File: config.mk
export PLATFORM = asap7
export DESIGN_NAME = ssd1306_spi_ctrl
export DESIGN_NICKNAME = d
export VERILOG_FILES = /design/src/rtl/ssd1306_spi_ctrl.sv
export SDC_FILE = /design/constraint.sdc
export NUM_CORES = 1
export LEC_CHECK = 0
export BUFFER_PORTS_ARGS = -buffer_cell BUFx2_ASAP7_75t_R
export CAP_MARGIN = 20
export CORE_UTILIZATION = 45
export CORNER = BC
export CTS_BUF_LIST = BUFx8_ASAP7_75t_R
export CTS_CLUSTER_DIAMETER = 25
export DETAILED_ROUTE_END_ITERATION = 12
export GPL_ROUTABILITY_DRIVEN = 0
export HOLD_SLACK_MARGIN = 12.0
export PLACE_DENSITY = 0.75
export SYNTH_ARGS = -nofsm -noshare
export SYNTH_HDL_FRONTEND = slang
export SYNTH_SLANG_ARGS = --single-unit
File: constraint.sdc
# times in ps, capacitances in fF
create_clock -name clk -period 430 [get_ports clk]
set_clock_uncertainty 5 [all_clocks]
set_input_delay 129 -clock clk [delete_from_list [all_inputs] [get_ports clk]]
set_output_delay 129 -clock clk [all_outputs]
set_load 1 [all_outputs]
File: src/rtl/ssd1306_spi_ctrl.sv
// SSD1306 OLED controller over 4-wire SPI.
// Runs the panel power sequence, sends the init ROM once, then streams framebuffer
// pages to the panel. Runtime command bytes are slotted in only between frames.
module ssd1306_spi_ctrl #(
  parameter int         STARTUP_WAIT = 10000000,
  parameter int         CLK_DIV      = 1,
  parameter int         COLS         = 128,
  parameter int         PAGES        = 8,
  parameter bit         FLIP         = 1'b1,
  parameter logic [7:0] CONTRAST     = 8'h7F
) (
  input  logic                             clk,
  input  logic                             rst_n,
  input  logic                             refresh_en,
  input  logic                             cmd_valid,
  input  logic [7:0]                       cmd_data,
  output logic                             cmd_ready,
  output logic                             fb_rd,
  output logic [$clog2(COLS*PAGES)-1:0]    fb_addr,
  input  logic [7:0]                       fb_data,
  output logic                             init_done,
  output logic                             frame_done,
  output logic                             o_sclk,
  output logic                             o_sdin,
  output logic                             o_cs,
  output logic                             o_dc,
  output logic                             o_reset
);

  localparam int AW = $clog2(COLS*PAGES);
  localparam int PW = $clog2(STARTUP_WAIT + 1);
  localparam int DW = (CLK_DIV > 1) ? $clog2(CLK_DIV) : 1;

  localparam logic [PW-1:0] PWR_LAST  = PW'(STARTUP_WAIT - 1);
  localparam logic [DW-1:0] DIV_LAST  = DW'(CLK_DIV - 1);
  localparam logic [AW-1:0] ADDR_LAST = AW'(COLS*PAGES - 1);
  localparam logic [4:0]    ROM_LAST  = 5'd24;
  localparam logic [2:0]    WIN_LAST  = 3'd5;

  typedef enum logic [3:0] {
    PWR_HI, PWR_LO, PWR_WAIT, INIT, IDLE, WINDOW, FB_REQ, FB_WAIT, SEND
  } state_t;

  // What the byte currently in SEND belongs to, so its completion knows where to go.
  typedef enum logic [1:0] {M_INIT, M_CMD, M_WIN, M_DATA} mode_t;

  state_t        state, next_state;
  mode_t         mode, load_mode;
  logic [PW-1:0] pwr_cnt;
  logic [DW-1:0] div_cnt;
  logic          half;
  logic [2:0]    bit_cnt;
  logic [7:0]    shift_reg;
  logic          dc_reg;
  logic [4:0]    rom_idx;
  logic [2:0]    win_idx;
  logic [AW-1:0] pix_addr;
  logic [7:0]    rom_byte, win_byte, load_byte;
  logic          load, load_dc;
  logic          pwr_last, byte_end, cmd_accept;

  assign pwr_last   = (pwr_cnt == PWR_LAST);
  assign byte_end   = (state == SEND) && half && (div_cnt == DIV_LAST) && (bit_cnt == 3'd7);
  assign cmd_ready  = (state == IDLE) && init_done;
  assign cmd_accept = cmd_ready && cmd_valid;

  assign fb_rd   = (state == FB_REQ);
  assign o_sclk  = !((state == SEND) && !half);
  assign o_sdin  = (state == SEND) ? shift_reg[7] : 1'b0;
  assign o_cs    = (state == PWR_HI) || (state == PWR_LO) || (state == PWR_WAIT) || (state == IDLE);
  assign o_dc    = dc_reg;
  assign o_reset = (state != PWR_LO);

  // Init ROM contents, derived from panel geometry and orientation.
  always_comb begin
    rom_byte = 8'hE3;
    case (rom_idx)
      5'd0:  rom_byte = 8'hAE;
      5'd1:  rom_byte = 8'hD5;
      5'd2:  rom_byte = 8'h80;
      5'd3:  rom_byte = 8'hA8;
      5'd4:  rom_byte = 8'(PAGES*8 - 1);
      5'd5:  rom_byte = 8'hD3;
      5'd6:  rom_byte = 8'h00;
      5'd7:  rom_byte = 8'h40;
      5'd8:  rom_byte = 8'h8D;
      5'd9:  rom_byte = 8'h14;
      5'd10: rom_byte = 8'h20;
      5'd11: rom_byte = 8'h00;
      5'd12: rom_byte = FLIP ? 8'hA1 : 8'hA0;
      5'd13: rom_byte = FLIP ? 8'hC8 : 8'hC0;
      5'd14: rom_byte = 8'hDA;
      5'd15: rom_byte = (PAGES == 8) ? 8'h12 : 8'h02;
      5'd16: rom_byte = 8'h81;
      5'd17: rom_byte = CONTRAST;
      5'd18: rom_byte = 8'hD9;
      5'd19: rom_byte = 8'h22;
      5'd20: rom_byte = 8'hDB;
      5'd21: rom_byte = 8'h20;
      5'd22: rom_byte = 8'hA4;
      5'd23: rom_byte = 8'hA6;
      5'd24: rom_byte = 8'hAF;
      default: rom_byte = 8'hE3;
    endcase
  end

  // Column/page window covering the whole panel, sent before every frame.
  always_comb begin
    win_byte = 8'h00;
    case (win_idx)
      3'd0: win_byte = 8'h21;
      3'd1: win_byte = 8'h00;
      3'd2: win_byte = 8'(COLS - 1);
      3'd3: win_byte = 8'h22;
      3'd4: win_byte = 8'h00;
      3'd5: win_byte = 8'(PAGES - 1);
      default: win_byte = 8'h00;
    endcase
  end

  // State register.
  always_ff @(posedge clk or negedge rst_n) begin
    if (!rst_n) state <= PWR_HI;
    else        state <= next_state;
  end

  // Next-state decode and selection of the next byte to shift out.
  always_comb begin
    next_state = state;
    load       = 1'b0;
    load_byte  = 8'h00;
    load_dc    = 1'b0;
    load_mode  = mode;
    case (state)
      PWR_HI:   if (pwr_last) next_state = PWR_LO;
      PWR_LO:   if (pwr_last) next_state = PWR_WAIT;
      PWR_WAIT: if (pwr_last) next_state = INIT;
      INIT: begin
        load       = 1'b1;
        load_byte  = rom_byte;
        load_mode  = M_INIT;
        next_state = SEND;
      end
      IDLE: begin
        if (cmd_accept) begin
          load       = 1'b1;
          load_byte  = cmd_data;
          load_mode  = M_CMD;
          next_state = SEND;
        end else if (refresh_en) begin
          next_state = WINDOW;
        end
      end
      WINDOW: begin
        load       = 1'b1;
        load_byte  = win_byte;
        load_mode  = M_WIN;
        next_state = SEND;
      end
      FB_REQ: next_state = FB_WAIT;
      FB_WAIT: begin
        load       = 1'b1;
        load_byte  = fb_data;
        load_dc    = 1'b1;
        load_mode  = M_DATA;
        next_state = SEND;
      end
      SEND: begin
        if (byte_end) begin
          case (mode)
            M_INIT:  next_state = (rom_idx == ROM_LAST) ? IDLE : INIT;
            M_CMD:   next_state = IDLE;
            M_WIN:   next_state = (win_idx == WIN_LAST) ? FB_REQ : WINDOW;
            M_DATA:  next_state = (pix_addr == ADDR_LAST) ? IDLE : FB_REQ;
            default: next_state = IDLE;
          endcase
        end
      end
      default: next_state = PWR_HI;
    endcase
  end

  // Times each of the three power-sequence phases.
  always_ff @(posedge clk or negedge rst_n) begin
    if (!rst_n) begin
      pwr_cnt <= '0;
    end else if ((state == PWR_HI) || (state == PWR_LO) || (state == PWR_WAIT)) begin
      pwr_cnt <= pwr_last ? '0 : pwr_cnt + PW'(1);
    end else begin
      pwr_cnt <= '0;
    end
  end

  // Serialiser: low half then high half per bit, MSB first, dc latched with the byte.
  always_ff @(posedge clk or negedge rst_n) begin
    if (!rst_n) begin
      shift_reg <= 8'h00;
      dc_reg    <= 1'b0;
      mode      <= M_INIT;
      div_cnt   <= '0;
      half      <= 1'b0;
      bit_cnt   <= 3'd0;
    end else if (load) begin
      shift_reg <= load_byte;
      dc_reg    <= load_dc;
      mode      <= load_mode;
      div_cnt   <= '0;
      half      <= 1'b0;
      bit_cnt   <= 3'd0;
    end else if (state == SEND) begin
      if (div_cnt == DIV_LAST) begin
        div_cnt <= '0;
        half    <= ~half;
        if (half) begin
          shift_reg <= {shift_reg[6:0], 1'b0};
          bit_cnt   <= bit_cnt + 3'd1;
        end
      end else begin
        div_cnt <= div_cnt + DW'(1);
      end
    end
  end

  // Sequence bookkeeping advanced at the end of each byte: ROM, window and pixel indices.
  always_ff @(posedge clk or negedge rst_n) begin
    if (!rst_n) begin
      rom_idx    <= 5'd0;
      win_idx    <= 3'd0;
      pix_addr   <= '0;
      fb_addr    <= '0;
      init_done  <= 1'b0;
      frame_done <= 1'b0;
    end else begin
      frame_done <= 1'b0;
      if (byte_end) begin
        case (mode)
          M_INIT: begin
            if (rom_idx == ROM_LAST) begin
              rom_idx   <= 5'd0;
              init_done <= 1'b1;
            end else begin
              rom_idx <= rom_idx + 5'd1;
            end
          end
          M_WIN: begin
            if (win_idx == WIN_LAST) begin
              win_idx <= 3'd0;
              fb_addr <= pix_addr;
            end else begin
              win_idx <= win_idx + 3'd1;
            end
          end
          M_DATA: begin
            if (pix_addr == ADDR_LAST) begin
              pix_addr   <= '0;
              frame_done <= 1'b1;
            end else begin
              pix_addr <= pix_addr + AW'(1);
              fb_addr  <= pix_addr + AW'(1);
            end
          end
          default: ;
        endcase
      end
    end
  end

endmodule

==> reports/results.txt, run 1 <==
Die Y = 14.0 um
post-detailed-route count of antenna-violating nets = 0
synthesized cell area = 65.3 um^2
status = finished clean
Post-CTS Hold Fix Bufs = 0
Die ar. = 197 um^2
nets@finish = 580
overall power consumption = 0.000375 W
post-synthesis instance total = 466
Slew @ Worst Pin = 137 ps
GRT Total Usage = 7.89%
I/O pins = 39
Data arrival, critical path = 214 ps
required time of the critical path = 296 ps
period utilization = 81.0%
post-CTS setup buffer count = 0
Post-DP HPWL = 905 um
Startpoint Class = flop
CTS Buffer Depth = 2
number of global-route vias before repair = 4177
IO Port Bufs = 38
PostCTS Resize Cnt = 0
starting DRC count in detailed routing = 154
crit-path max cell delay = 71 ps
worst slack, placed = 100 ps
unrepaired setup endpoints after global routing = false
H-tree depth = 3
largest net degree at the start of global routing = 53
static leakage = 38.8 nW
cell area power density = 5070 nW/um^2
post-layout minimum cycle time = 348 ps
maximum vdd drop = 1800 uV
max-slew violations = 0
synth unique cells = 33
Hold Fails Final Rpt = 0
crit-path max FO = 15
Util after Layout = 52.0%
Peak Freq = 2870 MHz
Yosys Warn Count = 1
total CTS buffers = 9
fraction of registers with async set/reset = 100%
Max Cap Viol = 0
routed length per instance = 1.89 um
final setup fails = 0
Die Wd = 14.0 um
first-pass GRT wire length = 2010 um
DRC Markers = 0
worst-path cell chain = INVx1 -> AND4x1 -> AND2x2 -> BUFx2
number of register bits inferred by synthesis = 73
worst hold path type = flop to flop
placement row count = 44
CP Capture Type = output port
placed cells = 637
Clock Latency Late Sink = 42 ps
Largest regs = pwr_cnt (24), fb_addr (10), pix_addr (10)
vias = 4711
first-pass iteration count of the detailed router = 4
share of layout cells above drive strength 1 = 27.4%
Crit Path Class = flop to output port
Ant. Diodes = 0
Core Area = 142 um^2
Syn Area/Cell = 0.140 um^2
most common flop cell mapped by yosys = DFFASRHQNx1
clock root cell = BUFx8
final non-filler cell total = 653
drt via density = 7.21
clock sinks = 73
Slew HR = 57.3%
largest reg by FF count = pwr_cnt
TritonCTS clock tree = done
Seq/Total Area, Yosys = 42.4%
Post-Route Setup TNS = 0 ps
Clock transition at path regs = 12 ps
final WL = 1240 um
starting density of the core = 45.8%
Congestion Overflow GR = 0
Largest register FFs = 24
slowest stage cell on the critical path = DFFASRHQNx1
Final Worst Setup Slack = 81.9 ps
synthesis-to-layout area growth = 13.5%
## cell type report
class                   count  area (um^2)
clock buffers              11         1.92
clock inverters             5        0.365
fillers                   752         68.3
inverters                  40         1.75
multi-input cells         324         33.8
flip-flops and latches     73         27.7
well taps                  88         2.57
tie cells                  73         3.19
repair buffers             39         2.86
## worst max-delay path: cells and delay by family, from the launching register on
family                 cells  cell delay (ps)
DFF                        1               71
buffers and inverters      2               37
and+or+nand+nor            2               61
## kinds of logic after synthesis
| logic type | after synthesis | synth area share, % |
|---|---|---|
| AO/OA/AOI/OAI | 108 | 18.7 |
| AND/OR/NAND/NOR | 187 | 25.9 |
| buffers and inverters | 68 | 5.83 |
| XOR/XNOR | 27 | 6.63 |
| other | 1 | 0.0670 |
| flip-flops | 73 | 42.4 |
| adder cells (fa/ha/maj) | 2 | 0.402 |
## where the power goes
| part | switching, W | internal (W) | leakage [nW] |
|---|---|---|---|
| registers | 0 | 0.000141 | 7.34 |
| clock network | 0.0000978 | 0.000121 | 1.92 |
| logic | 0.0000124 | 0.00000321 | 29.6 |
## final timing paths
path	to	start	slack, ps	cells after the start
worst max-delay path	o_sdin	state[3]$_DFFE_PN0P_	82	4
worst min-delay path	init_done$_DFFE_PN0P_	init_done$_DFFE_PN0P_	34	1
worst max register to register	fb_addr[8]$_DFFE_PN0P_	state[0]$_DFFE_PN0P_	143	5
worst min register to register	init_done$_DFFE_PN0P_	init_done$_DFFE_PN0P_	34	1
max in group asynchronous	pwr_cnt[9]$_DFF_PN0_	rst_n	239	2
min in group asynchronous	win_idx[2]$_DFFE_PN0P_	rst_n	91	1
## cells in the final DEF, fill, tap and decap left out, drive strengths merged
| master | count |
|---|---|
| AO222 | 4 |
| AO22 | 3 |
| OA21 | 16 |
| XNOR2 | 13 |
| INV | 45 |
| NAND2 | 34 |
| OR4 | 15 |
| AND4 | 8 |
| AO221 | 7 |
| DFFASRHQN | 73 |
| AOI21 | 8 |
| NOR2 | 23 |
| BUF | 50 |
| AOI211 | 2 |
| OAI21 | 15 |
| AOI22 | 1 |
| OAI22 | 2 |
| AO21 | 31 |
| OA211 | 10 |
| AO32 | 6 |
| TIEHI | 73 |
| OR5 | 5 |
| AND2 | 24 |
| AND5 | 1 |
| MAJ | 2 |
| OR2 | 14 |
| OR3 | 31 |
| AND3 | 32 |
| XOR2 | 14 |
| OA33 | 3 |
## per-stage QoR
| stage | instance area, um^2 | hold WS (ps) |
|---|---|---|
| floorplan | 68.4 | 30.9 |
| global placement | 71.8 | 32.8 |
| detailed placement | 71.8 | 33.0 |
| CTS | 74.1 | 33.4 |
| global route | 74.1 | 35.6 |
| finish | 74.1 | 34.1 |
## layer usage
layer	up-vias	global-route usage, %	wire [um]
M2	2632	19.0	461
M5	0	2.13	28
M4	33	2.51	134
M1	1749	-	-
M7	-	0	0
M6	0	0	0
M3	297	15.0	610
## synthesized netlist by cell type, types with 3 or more instances
master | number | area [um^2]
NOR2x1 | 23 | 2.01
AO21x1 | 31 | 2.71
OA21x2 | 16 | 1.63
AO32x1 | 6 | 0.700
AND3x1 | 32 | 2.80
OR3x1 | 31 | 2.71
OR5x1 | 5 | 0.583
NAND2x1 | 34 | 2.97
OR2x2 | 14 | 1.22
AND2x2 | 23 | 2.01
AO221x1 | 7 | 1.02
OA211x2 | 10 | 1.17
XNOR2x2 | 13 | 2.08
INVx1 | 40 | 1.75
AOI21x1 | 8 | 0.933
OR4x1 | 14 | 1.43
BUFx2 | 27 | 1.97
OAI21x1 | 15 | 1.75
AO222x2 | 4 | 0.700
AND4x1 | 8 | 0.816
XOR2x2 | 14 | 2.25
DFFASRHQNx1 | 73 | 27.7
AO22x1 | 3 | 0.394
OA33x2 | 3 | 0.437
Power figures use the tool's default switching activity.
==> run 2: changes to the inputs <==
==> constraint.sdc (replaced) <==
# times in ps, capacitances in fF
create_clock -name clk -period 350 [get_ports clk]
set_clock_uncertainty 5 [all_clocks]
set_input_delay 105 -clock clk [delete_from_list [all_inputs] [get_ports clk]]
set_output_delay 105 -clock clk [all_outputs]
set_load 1 [all_outputs]
==> run 2 against run 1 <==
  * Via count up 1.5%
  * Sequential share of layout area decreased by 0.12 points
  * Clock-buffer cell count fell by 2
  * Worst setup slack worse by 55 ps
  * Final cell count up 0.61%
  * Total power rose by 19%
  * Sequential power rose by 23%
  * Die area did not move
  * Worst hold slack lost 0.24 ps
  * Cell area rose by 0.33%
  * Core utilization rose by 0.17 points
  * Highest routed layer unchanged
  * Critical path depth stayed put
==> reports/results.txt, run 2 (synthesis gave the netlist of run 1 again) <==
Clock Latency Late Sink = 42 ps (about the same)
largest reg by FF count = pwr_cnt
required time of the critical path = 240 ps (-56 ps)
Hold WS = 33.9 ps (-0.239 ps)
drt via density = 7.28 (+0.91%)
period utilization = 92.2%
Crit Path Class = flop to output port
M4 wire length = 138 um (+3.0%)
Post-DP HPWL = 922 um (+1.9%)
DRT M2 WL = 462 um (+0.22%)
Max Cap Viol = 0 (unchanged)
clock share of power = 56.7% (-1.5 points)
maximum vdd drop = 2060 uV (+14%)
Post-CTS Hold Fix Bufs = 0 (unchanged)
Ant. Diodes = 0 (unchanged)
DP Area = 72.2 um^2 (+0.57%)
slowest stage cell on the critical path = DFFASRHQNx1
final WL = 1250 um (+1.2%)
register share of total power = 38.9% (+1.3 points)
NetSw = 0.000140 W (+27%)
synthesis-to-layout area growth = 13.9%
number of global-route vias before repair = 4384 (+5.0%)
Hold Fails Final Rpt = 0 (unchanged)
IO Port Bufs = 38 (unchanged)
Congestion Overflow GR = 0 (unchanged)
nets@finish = 584 (+0.69%)
total CTS buffers = 9 (unchanged)
Clock transition at path regs = 12 ps (about the same)
final instance area = 74.3 um^2 (+0.33%)
TritonCTS clock tree = done
M3 WL = 608 um (-0.33%)
first-pass iteration count of the detailed router = 4 (unchanged)
worst r2r src = state[0]$_DFFE_PN0P_
post-layout minimum cycle time = 323 ps
R2R cell count = 5 (unchanged)
Die Wd = 14.0 um (unchanged)
starting DRC count in detailed routing = 112 (-27%)
clock sinks = 73 (unchanged)
Post-Route Setup TNS = 0 ps (unchanged)
Largest regs = pwr_cnt (24), fb_addr (10), pix_addr (10)
Largest register FFs = 24 (unchanged)
Die ar. = 197 um^2 (unchanged)
Data arrival, critical path = 213 ps (about the same)
max-slew violations = 0 (unchanged)
worst r2r dst = fb_addr[8]$_DFFE_PN0P_
post-CTS setup buffer count = 0 (unchanged)
hold path start = init_done$_DFFE_PN0P_
final setup fails = 0 (unchanged)
worst slack, placed = 69.7 ps (-30.5 ps)
Die Y = 14.0 um (unchanged)
Net Sw Frac = 31.5% (+2.2 points)
routed length per instance = 1.90 um (+0.60%)
P_int = 0.000305 W (+15%)
I/O pins = 39 (unchanged)
post-detailed-route count of antenna-violating nets = 0 (unchanged)
cell area power density = 5990 nW/um^2 (+18%)
Startpoint Class = flop
CTS Buffer Depth = 2 (unchanged)
Final Worst Setup Slack = 27.4 ps (-54.6 ps)
worst hold path cell count = 1 (unchanged)
GRT Total Usage = 8.11% (+0.22 points)
WHS Endpoint = init_done$_DFFE_PN0P_
Core Area = 142 um^2 (unchanged)
largest net degree at the start of global routing = 32 (-40%)
crit-path max cell delay = 71 ps (about the same)
CP Capture Type = output port
unrepaired setup endpoints after global routing = false
worst hold path type = flop to flop
H-tree depth = 3 (unchanged)
static leakage = 39.2 nW (+1.0%)
Slew @ Worst Pin = 126 ps (-10.4 ps)
worst-path cell chain = INVx1 -> AND4x1 -> AND2x2 -> BUFx2
Reg2Reg Setup Slack = 64 ps (-78 ps)
fillers = 754 (+0.27%)
vias = 4783 (+1.5%)
most frequent cells in the layout = DFFASRHQNx1, TIEHIx1, INVx1
part of the power in combinational logic = 4.4% (+0.2 points)
first-pass GRT wire length = 2090 um (+3.7%)
placement row count = 44 (unchanged)
crit-path max FO = 15 (unchanged)
Slew HR = 60.5% (+3.2 points)
PostCTS Resize Cnt = 0 (unchanged)
share of layout cells above drive strength 1 = 27.9% (+0.51 points)
Peak Freq = 3100 MHz
DRC Markers = 0 (unchanged)
starting density of the core = 45.8% (unchanged)
status = finished clean
clock root cell = BUFx8
## run 2: stage by stage
step	instances	util, %	power [W]
floorplan	538	-	0.000185
global placement	641	50.7	0.000197
detailed placement	641	50.7	0.000197
CTS	657	52.2	0.000449
global route	657	52.2	0.000460
finish	657	52.2	0.000445
## run 2: cell type report
| class | count | area [um^2] | share of cell area, % |
|---|---|---|---|
| tap | 88 | 2.57 | 3.45 |
| tie | 73 | 3.19 | 4.29 |
| clock inverter | 7 | 0.554 | 0.745 |
| multi-input combinational | 324 | 33.8 | 45.4 |
| inverter | 40 | 1.75 | 2.35 |
| clock buffer | 9 | 1.57 | 2.12 |
| timing repair buffer | 43 | 3.27 | 4.39 |
| sequential | 73 | 27.7 | 37.2 |
## run 2: critical path: cells and delay by family (launching register included)
family | cells | cell delay (ps)
AND/OR/NAND/NOR | 2 | 63
buffers and inverters | 2 | 37
flip-flops | 1 | 71
## run 2: worst max-delay path by stage
| stage | from | to | slack, ps | cells after the start |
|---|---|---|---|---|
| 2_1_floorplan | pwr_cnt[1]$_DFF_PN0_ | pwr_cnt[23]$_DFF_PN0_ | 92 | 6 |
| 3_5_place_dp | state[0]$_DFFE_PN0P_ | fb_addr[8]$_DFFE_PN0P_ | 70 | 5 |
| 5_1_grt | state[3]$_DFFE_PN0P_ | o_sdin | 21 | 4 |
| 4_1_cts | state[3]$_DFFE_PN0P_ | o_sdin | 28 | 4 |
| 3_3_place_gp | state[0]$_DFFE_PN0P_ | fb_addr[8]$_DFFE_PN0P_ | 74 | 5 |
| 6_report | state[3]$_DFFE_PN0P_ | o_sdin | 27 | 4 |
## run 2: per-layer routing
layer / global-route usage (%) / share of wire [%] / vias to the layer above
M4: 1.92 / 11 / 44
M2: 19.5 / 37 / 2657
M3: 15.5 / 49 / 325
M1: - / - / 1757
M7: 0 / 0 / -
M5: 2.85 / 3.2 / 0
M6: 0 / 0 / 0
## run 2: power by group through the flow
stage / Sequential [W] / Combinational (W) / Clock [W]
5_1_grt: 0.000173 / 0.0000212 / 0.000266
3_3_place_gp: 0.000178 / 0.0000192 / 0
4_1_cts: 0.000173 / 0.0000193 / 0.000257
3_5_place_dp: 0.000178 / 0.0000193 / 0
6_report: 0.000173 / 0.0000195 / 0.000253
2_1_floorplan: 0.000178 / 0.00000723 / 0
==> run 3: changes to the inputs <==
--- a/config.mk
+++ b/config.mk
@@ -7,6 +7,8 @@
 export LEC_CHECK = 0
 export BUFFER_PORTS_ARGS = -buffer_cell BUFx2_ASAP7_75t_R
 export CAP_MARGIN = 20
+export CELL_PAD_IN_SITES_DETAIL_PLACEMENT = 1
+export CELL_PAD_IN_SITES_GLOBAL_PLACEMENT = 1
 export CORE_UTILIZATION = 45
 export CORNER = BC
 export CTS_BUF_LIST = BUFx8_ASAP7_75t_R
@@ -14,7 +16,8 @@
 export DETAILED_ROUTE_END_ITERATION = 12
 export GPL_ROUTABILITY_DRIVEN = 0
 export HOLD_SLACK_MARGIN = 12.0
-export PLACE_DENSITY = 0.75
+export PLACE_DENSITY = 0.86
+export SETUP_SLACK_MARGIN = 30.0
 export SYNTH_ARGS = -nofsm -noshare
 export SYNTH_HDL_FRONTEND = slang
 export SYNTH_SLANG_ARGS = --single-unit
==> run 3 against run 2 <==
  * Via count fell by 1.4%
  * Final cell count rose by 0.30%
  * Clock-buffer cell count rose by 1
  * Combinational power barely moved
  * Routed wire length rose by 6.3%
  * Total power rose by 0.97%
  * Cell area rose by 0.27%
  * Fmax rose by 5.5%
  * Global-route usage rose by 0.56 points
  * Sequential cell count did not move
  * Sequential share of layout area fell by 0.10 points
  * Non-clock buffer count rose by 2
  * Largest cell class unchanged
==> reports/results.txt, run 3 (synthesis gave the netlist of run 1 again) <==
CP Capture Type = output port
Congestion Overflow GR = 0 (unchanged)
clock sinks = 73 (unchanged)
Largest regs = pwr_cnt (24), fb_addr (10), pix_addr (10)
post-layout minimum cycle time = 306 ps (-16.7 ps)
Final Worst Setup Slack = 44.1 ps (+16.7 ps)
Post-Route Setup TNS = 0 ps (unchanged)
crit-path max cell delay = 66 ps (-5 ps)
Ant. Diodes = 0 (unchanged)
DP Area = 72.2 um^2 (about the same)
number of global-route vias before repair = 4511 (+2.9%)
synthesis-to-layout area growth = 14.2%
first-pass iteration count of the detailed router = 3 (-1)
status = finished clean
post-detailed-route count of antenna-violating nets = 0 (unchanged)
clock root cell = BUFx8
drt via density = 7.15 (-1.7%)
Slew @ Worst Pin = 131 ps (+4.36 ps)
crit-path max FO = 9 (-6)
Max Cap Viol = 0 (unchanged)
fillers = 958 (+27%)
I/O pins = 39 (unchanged)
unrepaired setup endpoints after global routing = false
maximum vdd drop = 2060 uV (+0.16%)
slowest stage cell on the critical path = DFFASRHQNx1
final instance area = 74.5 um^2 (+0.27%)
period utilization = 87.4% (-4.8 points)
Clock Latency Late Sink = 41 ps (about the same)
IO Port Bufs = 38 (unchanged)
Die ar. = 197 um^2 (unchanged)
required time of the critical path = 240 ps (about the same)
static leakage = 39.7 nW (+1.2%)
Post-DP HPWL = 986 um (+6.9%)
nets@finish = 586 (+0.34%)
max-slew violations = 0 (unchanged)
final setup fails = 0 (unchanged)
Hold Fails Final Rpt = 0 (unchanged)
TritonCTS clock tree = done
DRC Markers = 0 (unchanged)
Peak Freq = 3270 MHz (+5.5%)
cell area power density = 6030 nW/um^2 (+0.69%)
placement row count = 44 (unchanged)
most frequent cells in the layout = DFFASRHQNx1, TIEHIx1, INVx1
final WL = 1330 um (+6.3%)
largest net degree at the start of global routing = 33 (+3.1%)
Startpoint Class = flop
Core Area = 142 um^2 (unchanged)
first-pass GRT wire length = 2200 um (+5.5%)
Crit Path Class = flop to output port
share of layout cells above drive strength 1 = 28.2% (+0.25 points)
worst-path cell chain = INVx1 -> AND3x1 -> AND2x2 -> BUFx2
routed length per instance = 2.02 um (+6.0%)
starting DRC count in detailed routing = 171 (+53%)
CTS Buffer Depth = 2 (unchanged)
worst hold path type = flop to flop
vias = 4715 (-1.4%)
Data arrival, critical path = 196 ps (-17 ps)
Die Y = 14.0 um (unchanged)
Clock transition at path regs = 12 ps (about the same)
Slew HR = 59.2% (-1.4 points)
H-tree depth = 3 (unchanged)
worst slack, placed = 40.1 ps (-29.6 ps)
largest reg by FF count = pwr_cnt
GRT Total Usage = 8.67% (+0.56 points)
Largest register FFs = 24 (unchanged)
starting density of the core = 45.8% (unchanged)
total CTS buffers = 9 (unchanged)
Die Wd = 14.0 um (unchanged)
## run 3: cell count changes in the layout (fill, tap and decap cells not counted)
cell / change
INVx5: -2
BUFx8: +1
INVx2: +1
BUFx3: +2
## run 3: repair_timing
| item | in CTS | in global routing |
|---|---|---|
| hold buffers | 0 | 0 |
| gates resized for setup | 0 | 0 |
| setup endpoints to repair | 1 | 0 |
| setup buffers | 2 | 0 |
## run 3: metal layers
layer / routed length, um / GRT usage [%] / up-vias
M1: - / - / 1761
M2: 503 / 20.0 / 2694
M3: 685 / 17.7 / 226
M4: 103 / 1.84 / 34
M5: 37 / 2.85 / 0
M6: 0 / 0 / 0
M7: 0 / 0 / -
## run 3: area by class of cell
| type | count | area (um^2) | share of cell area, % |
|---|---|---|---|
| repair buffers | 45 | 3.44 | 4.62 |
| well taps | 88 | 2.57 | 3.44 |
| multi-input cells | 324 | 33.8 | 45.3 |
| clock inverters | 6 | 0.408 | 0.548 |
| clock buffers | 10 | 1.75 | 2.35 |
| tie cells | 73 | 3.19 | 4.28 |
| flip-flops and latches | 73 | 27.7 | 37.1 |
| inverters | 40 | 1.75 | 2.35 |
## run 3: final timing paths
check / depth (start not counted) / endpoint / from / slack, ps
setup / recovery: 4 / cmd_ready / state[2]$_DFFE_PN0P_ / 44
hold / removal: 1 / init_done$_DFFE_PN0P_ / init_done$_DFFE_PN0P_ / 34
setup reg to reg: 6 / shift_reg[2]$_DFFE_PN0P_ / state[2]$_DFFE_PN0P_ / 57
hold reg to reg: 1 / init_done$_DFFE_PN0P_ / init_done$_DFFE_PN0P_ / 34
max in group asynchronous: 2 / fb_addr[0]$_DFFE_PN0P_ / rst_n / 188
min in group asynchronous: 1 / shift_reg[6]$_DFFE_PN0P_ / rst_n / 78
## run 3: where the power goes
group | total (W) | switching [W] | internal, W | leakage (nW)
Sequential | 0.000173 | 0 | 0.000173 | 7.34
Clock | 0.000257 | 0.000120 | 0.000136 | 1.78
Combinational | 0.0000197 | 0.0000154 | 0.00000425 | 30.6
Total | 0.000450 | 0.000136 | 0.000314 | 39.7
## run 3: metrics by stage
step	util [%]	hold WS (ps)	total power, W	std cells
CTS	52.3	34.9	0.000452	659
finish	52.3	34.4	0.000450	659
global placement	50.7	32.3	0.000197	641
detailed placement	50.7	34.6	0.000197	641
floorplan	-	30.9	0.000185	538
global route	52.3	36.0	0.000464	659
## run 3: critical path: cells and delay by family, from the launching register on
family,cells,cell delay [ps]
buffers and inverters,2,42
flip-flops,1,66
AND/OR/NAND/NOR,2,46
